<file path="config.mk">
export PLATFORM = ihp-sg13g2
export DESIGN_NAME = full_subtractor_behi_ifelse
export DESIGN_NICKNAME = d
export VERILOG_FILES = /design/src/rtl/full_subtractor_behi_ifelse.sv
export SDC_FILE = /design/constraint.sdc
export NUM_CORES = 1
export LEC_CHECK = 0
export BUFFER_PORTS_ARGS = -buffer_cell sg13g2_buf_1
export CAP_MARGIN = 25
export CORE_MARGIN = 18
export CORE_UTILIZATION = 25
export CTS_BUF_LIST = sg13g2_buf_8
export DETAILED_ROUTE_END_ITERATION = 16
export PLACE_DENSITY_LB_ADDON = 0.15
export SLEW_MARGIN = 20
export SYNTH_ARGS = -nofsm -noshare
export SYNTH_HDL_FRONTEND = slang
export SYNTH_SLANG_ARGS = --single-unit
</file>
<file path="constraint.sdc">
create_clock -name clk -period 2.3 [get_ports clk]
set_clock_uncertainty 0.1 [all_clocks]
set_input_delay 0.46 -clock clk [delete_from_list [all_inputs] [get_ports clk]]
set_output_delay 0.46 -clock clk [all_outputs]
set_load 0.005 [all_outputs]
</file>
<file path="src/rtl/full_subtractor_behi_ifelse.sv">
// -----------------------------------------------------------------------------
// full_subtractor_behi_ifelse
//
// 1-bit full subtractor with a combinational datapath and a registered
// bit-serial subtraction engine. The combinational Diff/Borr pair works as a
// standalone full-subtractor cell. With en/chain asserted, the block performs a
// WIDTH-bit, LSB-first serial subtraction A-B. It chains its own registered
// borrow between bits.
//
// Optional feature (compile-time macro FS_BORR_CNT_EN):
//   When defined, the block adds output borr_cnt[7:0]. This counter saturates
//   at 255 and counts the enabled clock edges on which Borr is 1.
//
// Parameters:
//   WIDTH    - bits per serial subtraction word (>= 2), default 8
//
// Ports:
//   clk      in   1      rising-edge clock
//   rst      in   1      asynchronous, active-high reset
//   A        in   1      minuend bit
//   B        in   1      subtrahend bit
//   Bin      in   1      external borrow-in (always used for bit 0 of a word)
//   en       in   1      capture/advance enable
//   chain    in   1      1 = serial mode, chain the registered borrow
//   Diff     out  1      combinational difference
//   Borr     out  1      combinational borrow-out
//   diff_q   out  1      registered Diff
//   borr_q   out  1      registered Borr (final borrow-out at word end)
//   vld_q    out  1      registered-output valid
//   result_q out  WIDTH  serial result shift register (LSB shifted in first)
//   borr_cnt out  8      saturating borrow counter (FS_BORR_CNT_EN only)
//   done_q   out  1      one-cycle pulse: word complete
// -----------------------------------------------------------------------------
module full_subtractor_behi_ifelse #(
    parameter int WIDTH = 8
) (
    input  logic             clk,
    input  logic             rst,
    input  logic             A,
    input  logic             B,
    input  logic             Bin,
    input  logic             en,
    input  logic             chain,
    output logic             Diff,
    output logic             Borr,
    output logic             diff_q,
    output logic             borr_q,
    output logic             vld_q,
    output logic [WIDTH-1:0] result_q,
`ifdef FS_BORR_CNT_EN
    output logic [7:0]       borr_cnt,
`endif
    output logic             done_q
);

    localparam int CNT_W = (WIDTH > 1) ? $clog2(WIDTH) : 1;
    localparam logic [CNT_W-1:0] LAST_BIT = CNT_W'(WIDTH - 1);

    logic [CNT_W-1:0] bit_cnt;
    logic             bin_eff;

    // Borrow-in selection plus the full-subtractor equations. The first bit of
    // every word takes the external Bin, so a serial word can start with an
    // initial borrow.
    always_comb begin
        // NOTE: every output of a combinational block gets a value on every
        // path; a missing else branch would infer a latch.
        bin_eff = Bin;
        if (chain && (bit_cnt != '0)) begin
            bin_eff = borr_q;
        end else begin
            bin_eff = Bin;
        end

        Diff = A ^ B ^ bin_eff;
        Borr = (~A & B) | (~A & bin_eff) | (B & bin_eff);
    end

    // Serial engine state. An idle cycle (en=0) keeps the partial word. This
    // allows gaps inside a word. The valid and done strobes drop for that cycle.
    always_ff @(posedge clk or posedge rst) begin
        // NOTE: sequential state uses non-blocking assignments so that every
        // register samples values from before the edge, whatever the order of
        // the statements.
        if (rst) begin
            diff_q   <= 1'b0;
            borr_q   <= 1'b0;
            vld_q    <= 1'b0;
            done_q   <= 1'b0;
            result_q <= '0;
            bit_cnt  <= '0;
        end else if (en) begin
            diff_q   <= Diff;
            borr_q   <= Borr;
            vld_q    <= 1'b1;
            result_q <= {Diff, result_q[WIDTH-1:1]};
            if (bit_cnt == LAST_BIT) begin
                bit_cnt <= '0;
                done_q  <= 1'b1;
            end else begin
                bit_cnt <= bit_cnt + 1'b1;
                done_q  <= 1'b0;
            end
        end else begin
            vld_q  <= 1'b0;
            done_q <= 1'b0;
        end
    end

`ifdef FS_BORR_CNT_EN
    // Counts enabled edges that produced a borrow. The counter holds at
    // all-ones instead of wrapping.
    always_ff @(posedge clk or posedge rst) begin
        if (rst) begin
            borr_cnt <= 8'd0;
        end else if (en && Borr && (borr_cnt != 8'hFF)) begin
            borr_cnt <= borr_cnt + 8'd1;
        end
    end
`endif

endmodule

</file>
# Word-level counts from Yosys, hierarchy flattened
# Cells that the tools add are included.
[op_classes]
addsub = 1
n_eq_ne = 1
muxes = 5
bitwise_logic = 8
reduce_logical = 2
[op_table]
columns = ["operator", "n"]
rows = [
  ["$mux W1", 4],
  ["$add A3 B1 Y3 const B", 1],
  ["$and A1 B1 Y1", 3],
  ["$eq A3 B3 Y1 const B", 1],
  ["$mux W3", 1],
  ["$reduce_bool A3 Y1", 1],
  ["$or A1 B1 Y1", 2],
  ["$xor A1 B1 Y1", 2],
  ["$logic_and A1 B1 Y1", 1],
  ["$not A1 Y1", 1],
]
[word_totals]
reg_bits = 15
input_bits = 7
output_inout_bits = 14
wordCells = 23

# Depth between registers and ports, before layout
# Gate-level depths: netlist (run 1).
[logic_depth]
depth_word = 6
depth_mapped = 4
mapped_depth_nobuf = 4

# Least setup slack after synthesis (run 1)
# No wires, ideal clock.
[synth_path]
kind = "input-to-output"
from = "input chain"
to = "output Diff"
arrival_time_ns = 0.853
required_ns = 1.740
slack_ns = 0.887
stages = 3
cell_sequence = "and2_1 > a221oi_1 > xnor2_1"
[synth_via]
elab_chain_cells = 3
[synth_rtl]
columns = ["element", "line_no", "rtl"]
rows = [
  ["start, declared", "43", "input logic chain,"],
  ["$logic_and A1 B1 Y1", "69", "if (chain && (bit_cnt != '0)) begin"],
  ["$mux W1", "69", ""],
  ["$xor A1 B1 Y1", "75", "Diff = A ^ B ^ bin_eff;"],
  ["end, declared", "44", "output logic Diff,"],
]
# Every way passes these cells.

# Worst setup path in the final report (run 1)
# Ends and elaborated chain as after synthesis.

==> summary.txt, run 1 <==
Run status
  • Outcome: completed

Critical path
  • CP max stage delay: between 0.2 and 0.25 ns
  • Setup crit start kind: input port
  • Stages on worst setup path: 5
  • Slowest CP cell: a221oi_1
  • Crit path DAT: 1.06 ns
  • Worst Path Required: about 1.7 ns
  • Maximum fanout along the worst path: 2
  • Crit Path Class: input port to output port
  • Reg2Reg Depth: 4
  • CP Buf/Inv Count: 2
  • Most common cell on crit path: buf_1
  • Crit. End Element: output port
  • Crit-path cells: buf_1, and2_1, a221oi_1, xnor2_1, buf_1
  • Delay-heaviest family, CP: compound AO/OA/AOI/OAI gates

Final layout
  • Diodes inserted: 0
  • Final #Nets: 76
  • Filler Cell Count: 262
  • Final design utilization: 32.5%
  • Register Area: just under 700 sq um
  • Area Growth Syn to Fin: 20.4%
  • Multi-input gate area: around 350 sq um
  • Share of cells above drive strength 1: 4.48%

Run
  • MaxCap Viol Count: 0

Drt
  • Vias: roughly 370
  • Routed Antenna Nets: 0
  • Drt first-iter violations: 7
  • Vias per cell: approximately 5.6
  • Drt first pass iters: 2
  • DRC: 0
  • Mean routed wirelength per cell: roughly 26 microns
  • DRT Wirelength: 1710 microns

Synthesis
  • Yosys reg bits: 14
  • Synth warnings: 1
  • Count leader, synth: dfrbpq_1
  • Synth top cells by count: 14 x dfrbpq_1, 9 x mux2_1, 3 x nor2b_1, 3 x xnor2_1
  • Mean Syn Cell Area: 24.1 sq um
  • Top cell type's share of synthesized area: approximately 65%
  • Post-Synthesis Cell Area: approximately 1100 sq um
  • Sequential-to-total area share from yosys stat: 64.7%
  • Most used DFF post-synth: dfrbpq_1
  • Top cells by area, synth: dfrbpq_1 65%, mux2_1 15%, xnor2_1 4.1%
  • Synth unique cells: 15
  • Yosys top cell by area: dfrbpq_1
  • Synthesized net count: between 50 and 60
  • Cells after synthesis: 44

Die
  • Tapcells: 0
  • Die Span Y: between 100 and 150 microns
  • DIE AREA: just over 10000 sq um
  • Core area: ~3900 sq um
  • # rows: 16
  • Die Wd: a little over 100 microns
  • IO Count: 21
  • Starting density of the core: 27.0%

Global route
  • Pin count of the biggest net entering global routing: 9
  • GRT Residual Overflow: 0
  • Vias in the first global route: between 400 and 500
  • Initial antenna violation count: 0
  • GR Util All Layers: approximately 2.6%
  • First-pass GRT wire length: about 2900 microns

Clocking
  • Max H-tree Level: 1
  • Clock buffer count from CTS: 3
  • Clock slew at reported path FFs: around 0.03 ns
  • Post-CTS sizing: 0
  • TritonCTS clock tree: built
  • CTS root buffer: buf_8
  • Post CTS Setup Buffer Count: 0
  • CTS Sinks: 14
  • Cts hold-fix bufs: 0
  • Clk buf depth: 2
  • Worst skew pair latency: approximately 0.13 ns

Timing
  • Minimum clock period: roughly 1.6 ns
  • Period utilization: 70.5%
  • RSZ-0062 raised after global routing: no
  • Actual slew at the worst max-slew pin: about 0.23 ns
  • Hold Violations, Final: 0
  • Final hold slack: between 0.2 and 0.25 ns
  • Pins Over Slew Limit: 0
  • Slew headroom: 90.9%
  • Fmax achieved: 617 MHz
  • Final number of setup-violating endpoints: 0
  • Setup TNS: 0 ns
  • Max-fanout violation count: 0

Pwr
  • Logic pwr share: between 15 and 20%
  • Max IR drop VDD: 0.00250 V
  • Internal: 659 uW
  • Share of power burned in registers: a little under two thirds
  • PwrDens: ~640 nW/um^2
  • Switching pwr: 162 uW
  • Switching share of total power: 19.8%
  • Leak: 170 nW
  • Clk pwr share: between 10% and 20%

Place
  • IO Port Bufs: 20
  • HPWL after DPL: between 1000 and 1500 microns
  • GP Congestion: 0.493

Min path
  • Hold Crit Depth: 2
  • Worst min path class: flip-flop to flip-flop
metrics by stage:
| step | cells | setup WS [ns] | total power, mW | area (sq um) |
|---|---|---|---|---|
| 2_1_floorplan | 44 | 0.887 | 0.604 | 1060 |
| 3_3_place_gp | 64 | 0.668 | 0.681 | 1200 |
| 3_5_place_dp | 64 | 0.661 | 0.680 | 1200 |
| 4_1_cts | 67 | 0.657 | 0.834 | 1280 |
| 5_1_grt | 67 | 0.596 | 0.870 | 1280 |
| 6_report | 67 | 0.679 | 0.821 | 1280 |
worst paths after layout:
check,startpoint,endpoint,slack (ns)
hold / removal,bit_cnt[2],done_q,0.21
setup reg to reg,bit_cnt[2],borr_q,1.25
min in group asynchronous,rst,done_q,0.57
max in group asynchronous,rst,result_q[6],1.24
hold reg to reg,bit_cnt[2],done_q,0.21
setup / recovery,chain,Diff,0.68
layer usage:
| metal | routed length (microns) | up-vias | GRT usage [%] |
|---|---|---|---|
| Metal5 | 0 | - | 0 |
| Metal4 | 0 | 0 | 0 |
| Metal3 | 879 | 0 | 4.49 |
| Metal2 | 831 | 166 | 6.12 |
| Metal1 | - | 207 | - |
cell families after synthesis:
kind of cell | count (synthesis) | synth area share, %
muxes | 9 | 15.4
AOI/OAI and AO/OA | 2 | 2.23
buffers and inverters | 4 | 2.40
DFF | 14 | 64.7
xor gates and xnor gates | 5 | 6.85
and+or+nand+nor | 10 | 8.39
cell type report:
class	count	area share, %
Inverter	2	0.853
Sequential cell	14	53.8
Clock buffer	3	5.55
Multi-Input combinational cell	26	27.3
Timing Repair Buffer	22	12.5
tightest hold or removal path: stages (launching register included):
cell      delay, ns
dfrbpq_1       0.20
inv_1          0.04
nor2_1         0.03
power groups by stage:
stage	Sequential (mW)	Combinational (mW)	Clock, mW
floorplan	0.518	0.0862	0
global placement	0.528	0.153	0
detailed placement	0.528	0.153	0
CTS	0.525	0.154	0.155
global route	0.538	0.169	0.163
finish	0.523	0.147	0.151
layout by cell type, fill, tap and decap left out, drive strengths merged:
cell    count
nand3       1
xnor2       3
or3         1
a221oi      1
inv         2
a21oi       1
nor2        2
buf        25
nand2b      1
nor2b       3
xor2        2
nand2       1
and2        1
mux2        9
dfrbpq     14
registers in the layout, indices dropped and copies added (netlist names):
name and cells:
bit_cnt 3, borr_q 1, diff_q 1, done_q 1
result_q 7, vld_q 1
Power figures use the tool's default switching activity.
==> run 2, diff against run 1 <==
- clock period: 2.3 -> 1.7 ns (I/O delays scaled with it)
==> summary.txt, run 2 (synthesis gave the netlist of run 1 again) <==
Place
  • Placed insts: 64 (unchanged)
  • GP Congestion: 0.492 (about the same)
  • Post-Place Cell Area: 1200 sq um (unchanged)
  • IO Port Bufs: 20 (unchanged)
  • Place WS: 0.310 ns (-0.351 ns)
  • HPWL after DPL: 1330 microns (-2.4%)

Clocking
  • CTS Sinks: 14 (unchanged)
  • Cts hold-fix bufs: 0 (unchanged)
  • Clock slew at reported path FFs: 0.03 ns (about the same)
  • Max H-tree Level: 1 (unchanged)
  • Post-CTS sizing: 0 (unchanged)
  • Clock buffer count from CTS: 3 (unchanged)
  • CTS root buffer: buf_8
  • Clk buf depth: 2 (unchanged)
  • Worst skew pair latency: 0.13 ns (about the same)
  • TritonCTS clock tree: built
  • Post CTS Setup Buffer Count: 0 (unchanged)

Critical path
  • CP max stage delay: 0.21 ns (about the same)
  • Maximum fanout along the worst path: 4 (+2)
  • Crit-path cells: or3_1, a221oi_1, xnor2_1, buf_1
  • CP Buf/Inv Count: 1 (-1)
  • Crit. End Element: output port
  • Crit Path Class: flip-flop to output port
  • Delay-heaviest family, CP: compound AO/OA/AOI/OAI gates
  • Slowest CP cell: a221oi_1
  • Setup crit start kind: flip-flop
  • Worst Path Required: 1.26 ns (-0.48 ns)
  • Crit path DAT: 0.94 ns (-0.12 ns)

Run
  • MaxCap Viol Count: 0 (unchanged)

Global route
  • Vias in the first global route: 435 (-1.4%)
  • Pin count of the biggest net entering global routing: 9 (unchanged)
  • First-pass GRT wire length: 2780 microns (-3.5%)
  • GRT Residual Overflow: 0 (unchanged)
  • Initial antenna violation count: 0 (unchanged)
  • GR Util All Layers: 2.53% (-0.070 points)

Final layout
  • Area Growth Syn to Fin: 20.4% (unchanged)
  • Most common cell after layout, fill and taps aside: buf_1
  • Number of flip-flops in the largest register: 7 (unchanged)
  • Fin area: 1280 sq um (unchanged)
  • Diodes inserted: 0 (unchanged)
  • Final #Nets: 76 (unchanged)
  • Non-Filler Instances: 67 (unchanged)
  • Biggest regs: result_q x7, bit_cnt x3
  • Share of cells above drive strength 1: 4.48% (unchanged)
  • Reg with most FFs: result_q
  • Most frequent cells in the layout: 22 x buf_1, 14 x dfrbpq_1, 9 x mux2_1

Timing
  • Hold Violations, Final: 0 (unchanged)
  • Fmax achieved: between 700 and 800 MHz
  • Max-fanout violation count: 0 (unchanged)
  • Period utilization: between 80% and 90%
  • Final number of setup-violating endpoints: 0 (unchanged)
  • Slew headroom: 90.7% (-0.14 points)
  • Pins Over Slew Limit: 0 (unchanged)
  • Setup TNS: 0 ns (unchanged)
  • Actual slew at the worst max-slew pin: 0.233 ns (+0.00358 ns)
  • RSZ-0062 raised after global routing: no
  • Final setup margin: 0.318 ns (-0.361 ns)
  • Minimum clock period: between 1 and 1.5 ns
  • Final hold slack: 0.205 ns (-0.00251 ns)

Drt
  • DRT Wirelength: 1640 microns (-4.0%)
  • Vias: 367 (-1.6%)
  • Drt first-iter violations: 14 (+7)
  • Vias per cell: 5.48 (-1.6%)
  • Routed Antenna Nets: 0 (unchanged)
  • DRC: 0 (unchanged)
  • Mean routed wirelength per cell: 24.5 microns (-4.0%)
  • Drt first pass iters: 2 (unchanged)

Pwr
  • Max IR drop VDD: 0.00206 V (-18%)
  • PwrDens: 865 nW/um^2 (+34%)
  • Leak: 172 nW (+1.2%)

Die
  • Die Wd: 101 microns (unchanged)
  • Core area: 3920 sq um (unchanged)
  • Tapcells: 0 (unchanged)
  • # rows: 16 (unchanged)
  • Starting density of the core: 27.0% (unchanged)
  • DIE AREA: 10200 sq um (unchanged)
  • IO Count: 21 (unchanged)
  • Die Span Y: 101 microns (unchanged)

Run status
  • Outcome: completed

Min path
  • Worst min path class: flip-flop to flip-flop
==> run 2: path summary, 6_finish.rpt <==
kind / startpoint / endpoint / slack (ns) / depth (start not counted)
min in group asynchronous: rst / result_q[3] / 0.45 / 2
max in group asynchronous: rst / result_q[4] / 0.75 / 3
max: bit_cnt[2] / Diff / 0.32 / 4
max reg2reg: bit_cnt[2] / borr_q / 0.66 / 4
min: bit_cnt[2] / done_q / 0.20 / 2
min reg2reg: bit_cnt[2] / done_q / 0.20 / 2
==> run 2: tightest hold or removal path, cell delays in order, from the launching register on <==
cell      delay [ns]
dfrbpq_1        0.20
inv_1           0.04
nor2_1          0.03
==> run 2: metal layers <==
layer | routed length, microns | GRT usage, % | up-vias | part of all wire [%]
Metal1 | - | - | 205 | -
Metal2 | 821 | 5.75 | 162 | 50
Metal4 | 0 | 0 | 0 | 0
Metal3 | 821 | 4.53 | 0 | 50
Metal5 | 0 | 0 | - | 0
==> run 2: metrics by stage <==
step / utilization, % / power, mW
finish: 32.5 / 1.10
global route: 32.5 / 1.17
CTS: 32.5 / 1.12
detailed placement: 30.7 / 0.919
global placement: 30.7 / 0.922
floorplan: - / 0.818
==> run 2: cell type report <==
type	count	area, sq um
fillers	253	2640
flip-flops and latches	14	686
multi-input cells	26	348
repair buffers	22	160
clock buffers	3	70.8
inverters	2	10.9
==> run 2: report_power, final <==
group          total (mW)  internal (mW)  switching (mW)
combinational       0.196          0.122          0.0733
clock               0.198          0.130          0.0679
sequential          0.709          0.639          0.0702
total                1.10          0.891           0.211
==> run 3, diff against run 2 <==
- clock period: 1.7 -> 1.2 ns (I/O delays scaled with it)
==> summary.txt, run 3 (synthesis gave the netlist of run 1 again) <==
Clocking
  • Clk buf depth: 2 (unchanged)
  • CTS Sinks: 14 (unchanged)
  • Worst skew pair latency: 0.13 ns (about the same)
  • Max H-tree Level: 1 (unchanged)
  • CTS root buffer: buf_8
  • Clock slew at reported path FFs: 0.03 ns (about the same)
  • Clock buffer count from CTS: 3 (unchanged)
  • TritonCTS clock tree: built

Timing
  • Slew headroom: 90.6% (-0.099 points)
  • Final setup margin: -0.0443 ns (-0.362 ns)
  • Final number of setup-violating endpoints: 2 (+2)
  • Actual slew at the worst max-slew pin: 0.235 ns (+0.00248 ns)
  • Hold Violations, Final: 0 (unchanged)
  • RSZ-0062 raised after global routing: yes
  • Setup TNS: -0.0554 ns (-0.0554 ns)
  • Period utilization: 104%
  • Minimum clock period: between 1 and 1.5 ns
  • Max-fanout violation count: 0 (unchanged)
  • Pins Over Slew Limit: 0 (unchanged)
  • Fmax achieved: about 800 MHz

Run
  • MaxCap Viol Count: 0 (unchanged)

Final layout
  • Final #Nets: 84 (+11%)
  • Biggest regs: result_q x7, bit_cnt x3
  • Share of cells above drive strength 1: 10.7% (+6.2 points)
  • Area Growth Syn to Fin: 28.1%
  • Fin area: 1360 sq um (+6.4%)
  • Reg with most FFs: result_q
  • Number of flip-flops in the largest register: 7 (unchanged)
  • Diodes inserted: 0 (unchanged)
  • Most common cell after layout, fill and taps aside: buf_1
  • Non-Filler Instances: 75 (+12%)
  • Most frequent cells in the layout: 28 x buf_1, 11 x dfrbpq_1, 9 x mux2_1

Pwr
  • Leak: 168 nW (-2.4%)
  • PnR Total Power: 1.63 mW (+48%)
  • PwrDens: 1200 nW/um^2 (+39%)
  • Max IR drop VDD: 0.00316 V (+53%)

Critical path
  • Crit. End Element: output port
  • Worst Path Required: 0.86 ns (-0.40 ns)
  • Crit path DAT: 0.90 ns (-0.04 ns)
  • Maximum fanout along the worst path: 2 (-2)
  • Reg2Reg Depth: 5 (+1)
  • Crit Path Class: flip-flop to output port
  • Crit path from: bit_cnt[2]
  • RR Endpoint: diff_q
  • CP Capture Point: Diff
  • R2r setup slk: 0.14 ns (-0.52 ns)
  • Reg-to-reg startpoint: bit_cnt[2]
  • CP max stage delay: 0.20 ns (about the same)
  • Setup crit start kind: flip-flop
  • Crit-path cells: or3_1, a221oi_1, xnor2_1, buf_2
  • Slowest CP cell: a221oi_1

Global route
  • Vias in the first global route: 455 (+4.6%)
  • GRT Residual Overflow: 0 (unchanged)
  • First-pass GRT wire length: 3070 microns (+10%)
  • Pin count of the biggest net entering global routing: 9 (unchanged)
  • GR Util All Layers: 2.77% (+0.24 points)
  • Initial antenna violation count: 0 (unchanged)

Min path
  • Min-Delay Startpoint: en
  • Worst min path class: input port to flip-flop

Die
  • Core area: 3920 sq um (unchanged)
  • Starting density of the core: 27.0% (unchanged)
  • DIE AREA: 10200 sq um (unchanged)
  • Die Wd: 101 microns (unchanged)
  • IO Count: 21 (unchanged)
  • Die Span Y: 101 microns (unchanged)
  • Tapcells: 0 (unchanged)
  • # rows: 16 (unchanged)

Place
  • HPWL after DPL: 1410 microns (+5.9%)
  • IO Port Bufs: 20 (unchanged)
  • Post-Place Cell Area: 1250 sq um (+3.8%)
  • GP Congestion: 0.490 (-0.47%)
  • Place WS: 0.00977 ns (-0.300 ns)
  • Placed insts: 68 (+6.3%)

Drt
  • DRC: 0 (unchanged)
  • Mean routed wirelength per cell: 24.2 microns (-1.4%)
  • Routed Antenna Nets: 0 (unchanged)
  • Drt first-iter violations: 17 (+3)
  • Vias: 388 (+5.7%)
  • DRT Wirelength: 1810 microns (+10%)
  • Vias per cell: 5.17 (-5.6%)
  • Drt first pass iters: 2 (unchanged)

Run status
  • Outcome: finished, violations left
  • Failing checks: negative setup slack
run 3: cell count changes in the layout (fill, tap and decap cells not counted):
| cell | before | now |
|---|---|---|
| dfrbpq_1 | 14 | 11 |
| buf_1 | 22 | 28 |
| dfrbpq_2 | 0 | 3 |
| buf_8 | 3 | 4 |
| buf_2 | 0 | 1 |
run 3: power by group:
group | total [mW] | internal (mW) | switching [mW]
sequential | 0.992 | 0.914 | 0.0783
clock | 0.291 | 0.185 | 0.106
combinational | 0.349 | 0.210 | 0.138
total | 1.63 | 1.31 | 0.323
run 3: what timing repair did:
item	in CTS	in global routing
setup endpoints to repair	2	2
pin swaps	2	3
hold buffers	0	0
setup buffers	3	1
gates resized for setup	2	2
run 3: worst min path at each step:
stage | end | slack (ns) | depth (start not counted)
finish | done_q | 0.20 | 3
global route | done_q | 0.23 | 3
CTS | done_q | 0.20 | 3
detailed placement | bit_cnt[1] | 0.19 | 1
global placement | bit_cnt[1] | 0.19 | 1
floorplan | vld_q | 0.17 | 0
run 3: cell type report:
type / count / area (sq um)
clock buffers: 3 / 70.8
multi-input cells: 26 / 348
fillers: 252 / 2560
flip-flops and latches: 14 / 691
inverters: 2 / 10.9
repair buffers: 30 / 236
run 3: through the flow:
step | util, % | hold slack [ns]
after global placement | 31.9 | 0.187
final | 34.6 | 0.205
after global routing | 34.6 | 0.232
after CTS | 34.4 | 0.203
after detailed placement | 31.9 | 0.188
after floorplan | - | 0.172
run 3: critical path: cells and delay by family, from the launching register on:
family	cells	cell delay, ns
AO/OA/AOI/OAI	1	0.20
flip-flops	1	0.18
AND/OR/NAND/NOR	1	0.15
XOR/XNOR	1	0.15
buffers and inverters	1	0.10
run 3: metal layers:
| layer | wire, microns | part of all wire (%) | GRT usage [%] |
|---|---|---|---|
| Metal5 | 0 | 0 | 0 |
| Metal3 | 914 | 50 | 4.73 |
| Metal2 | 880 | 49 | 6.59 |
| Metal4 | 18 | 0.99 | 0 |
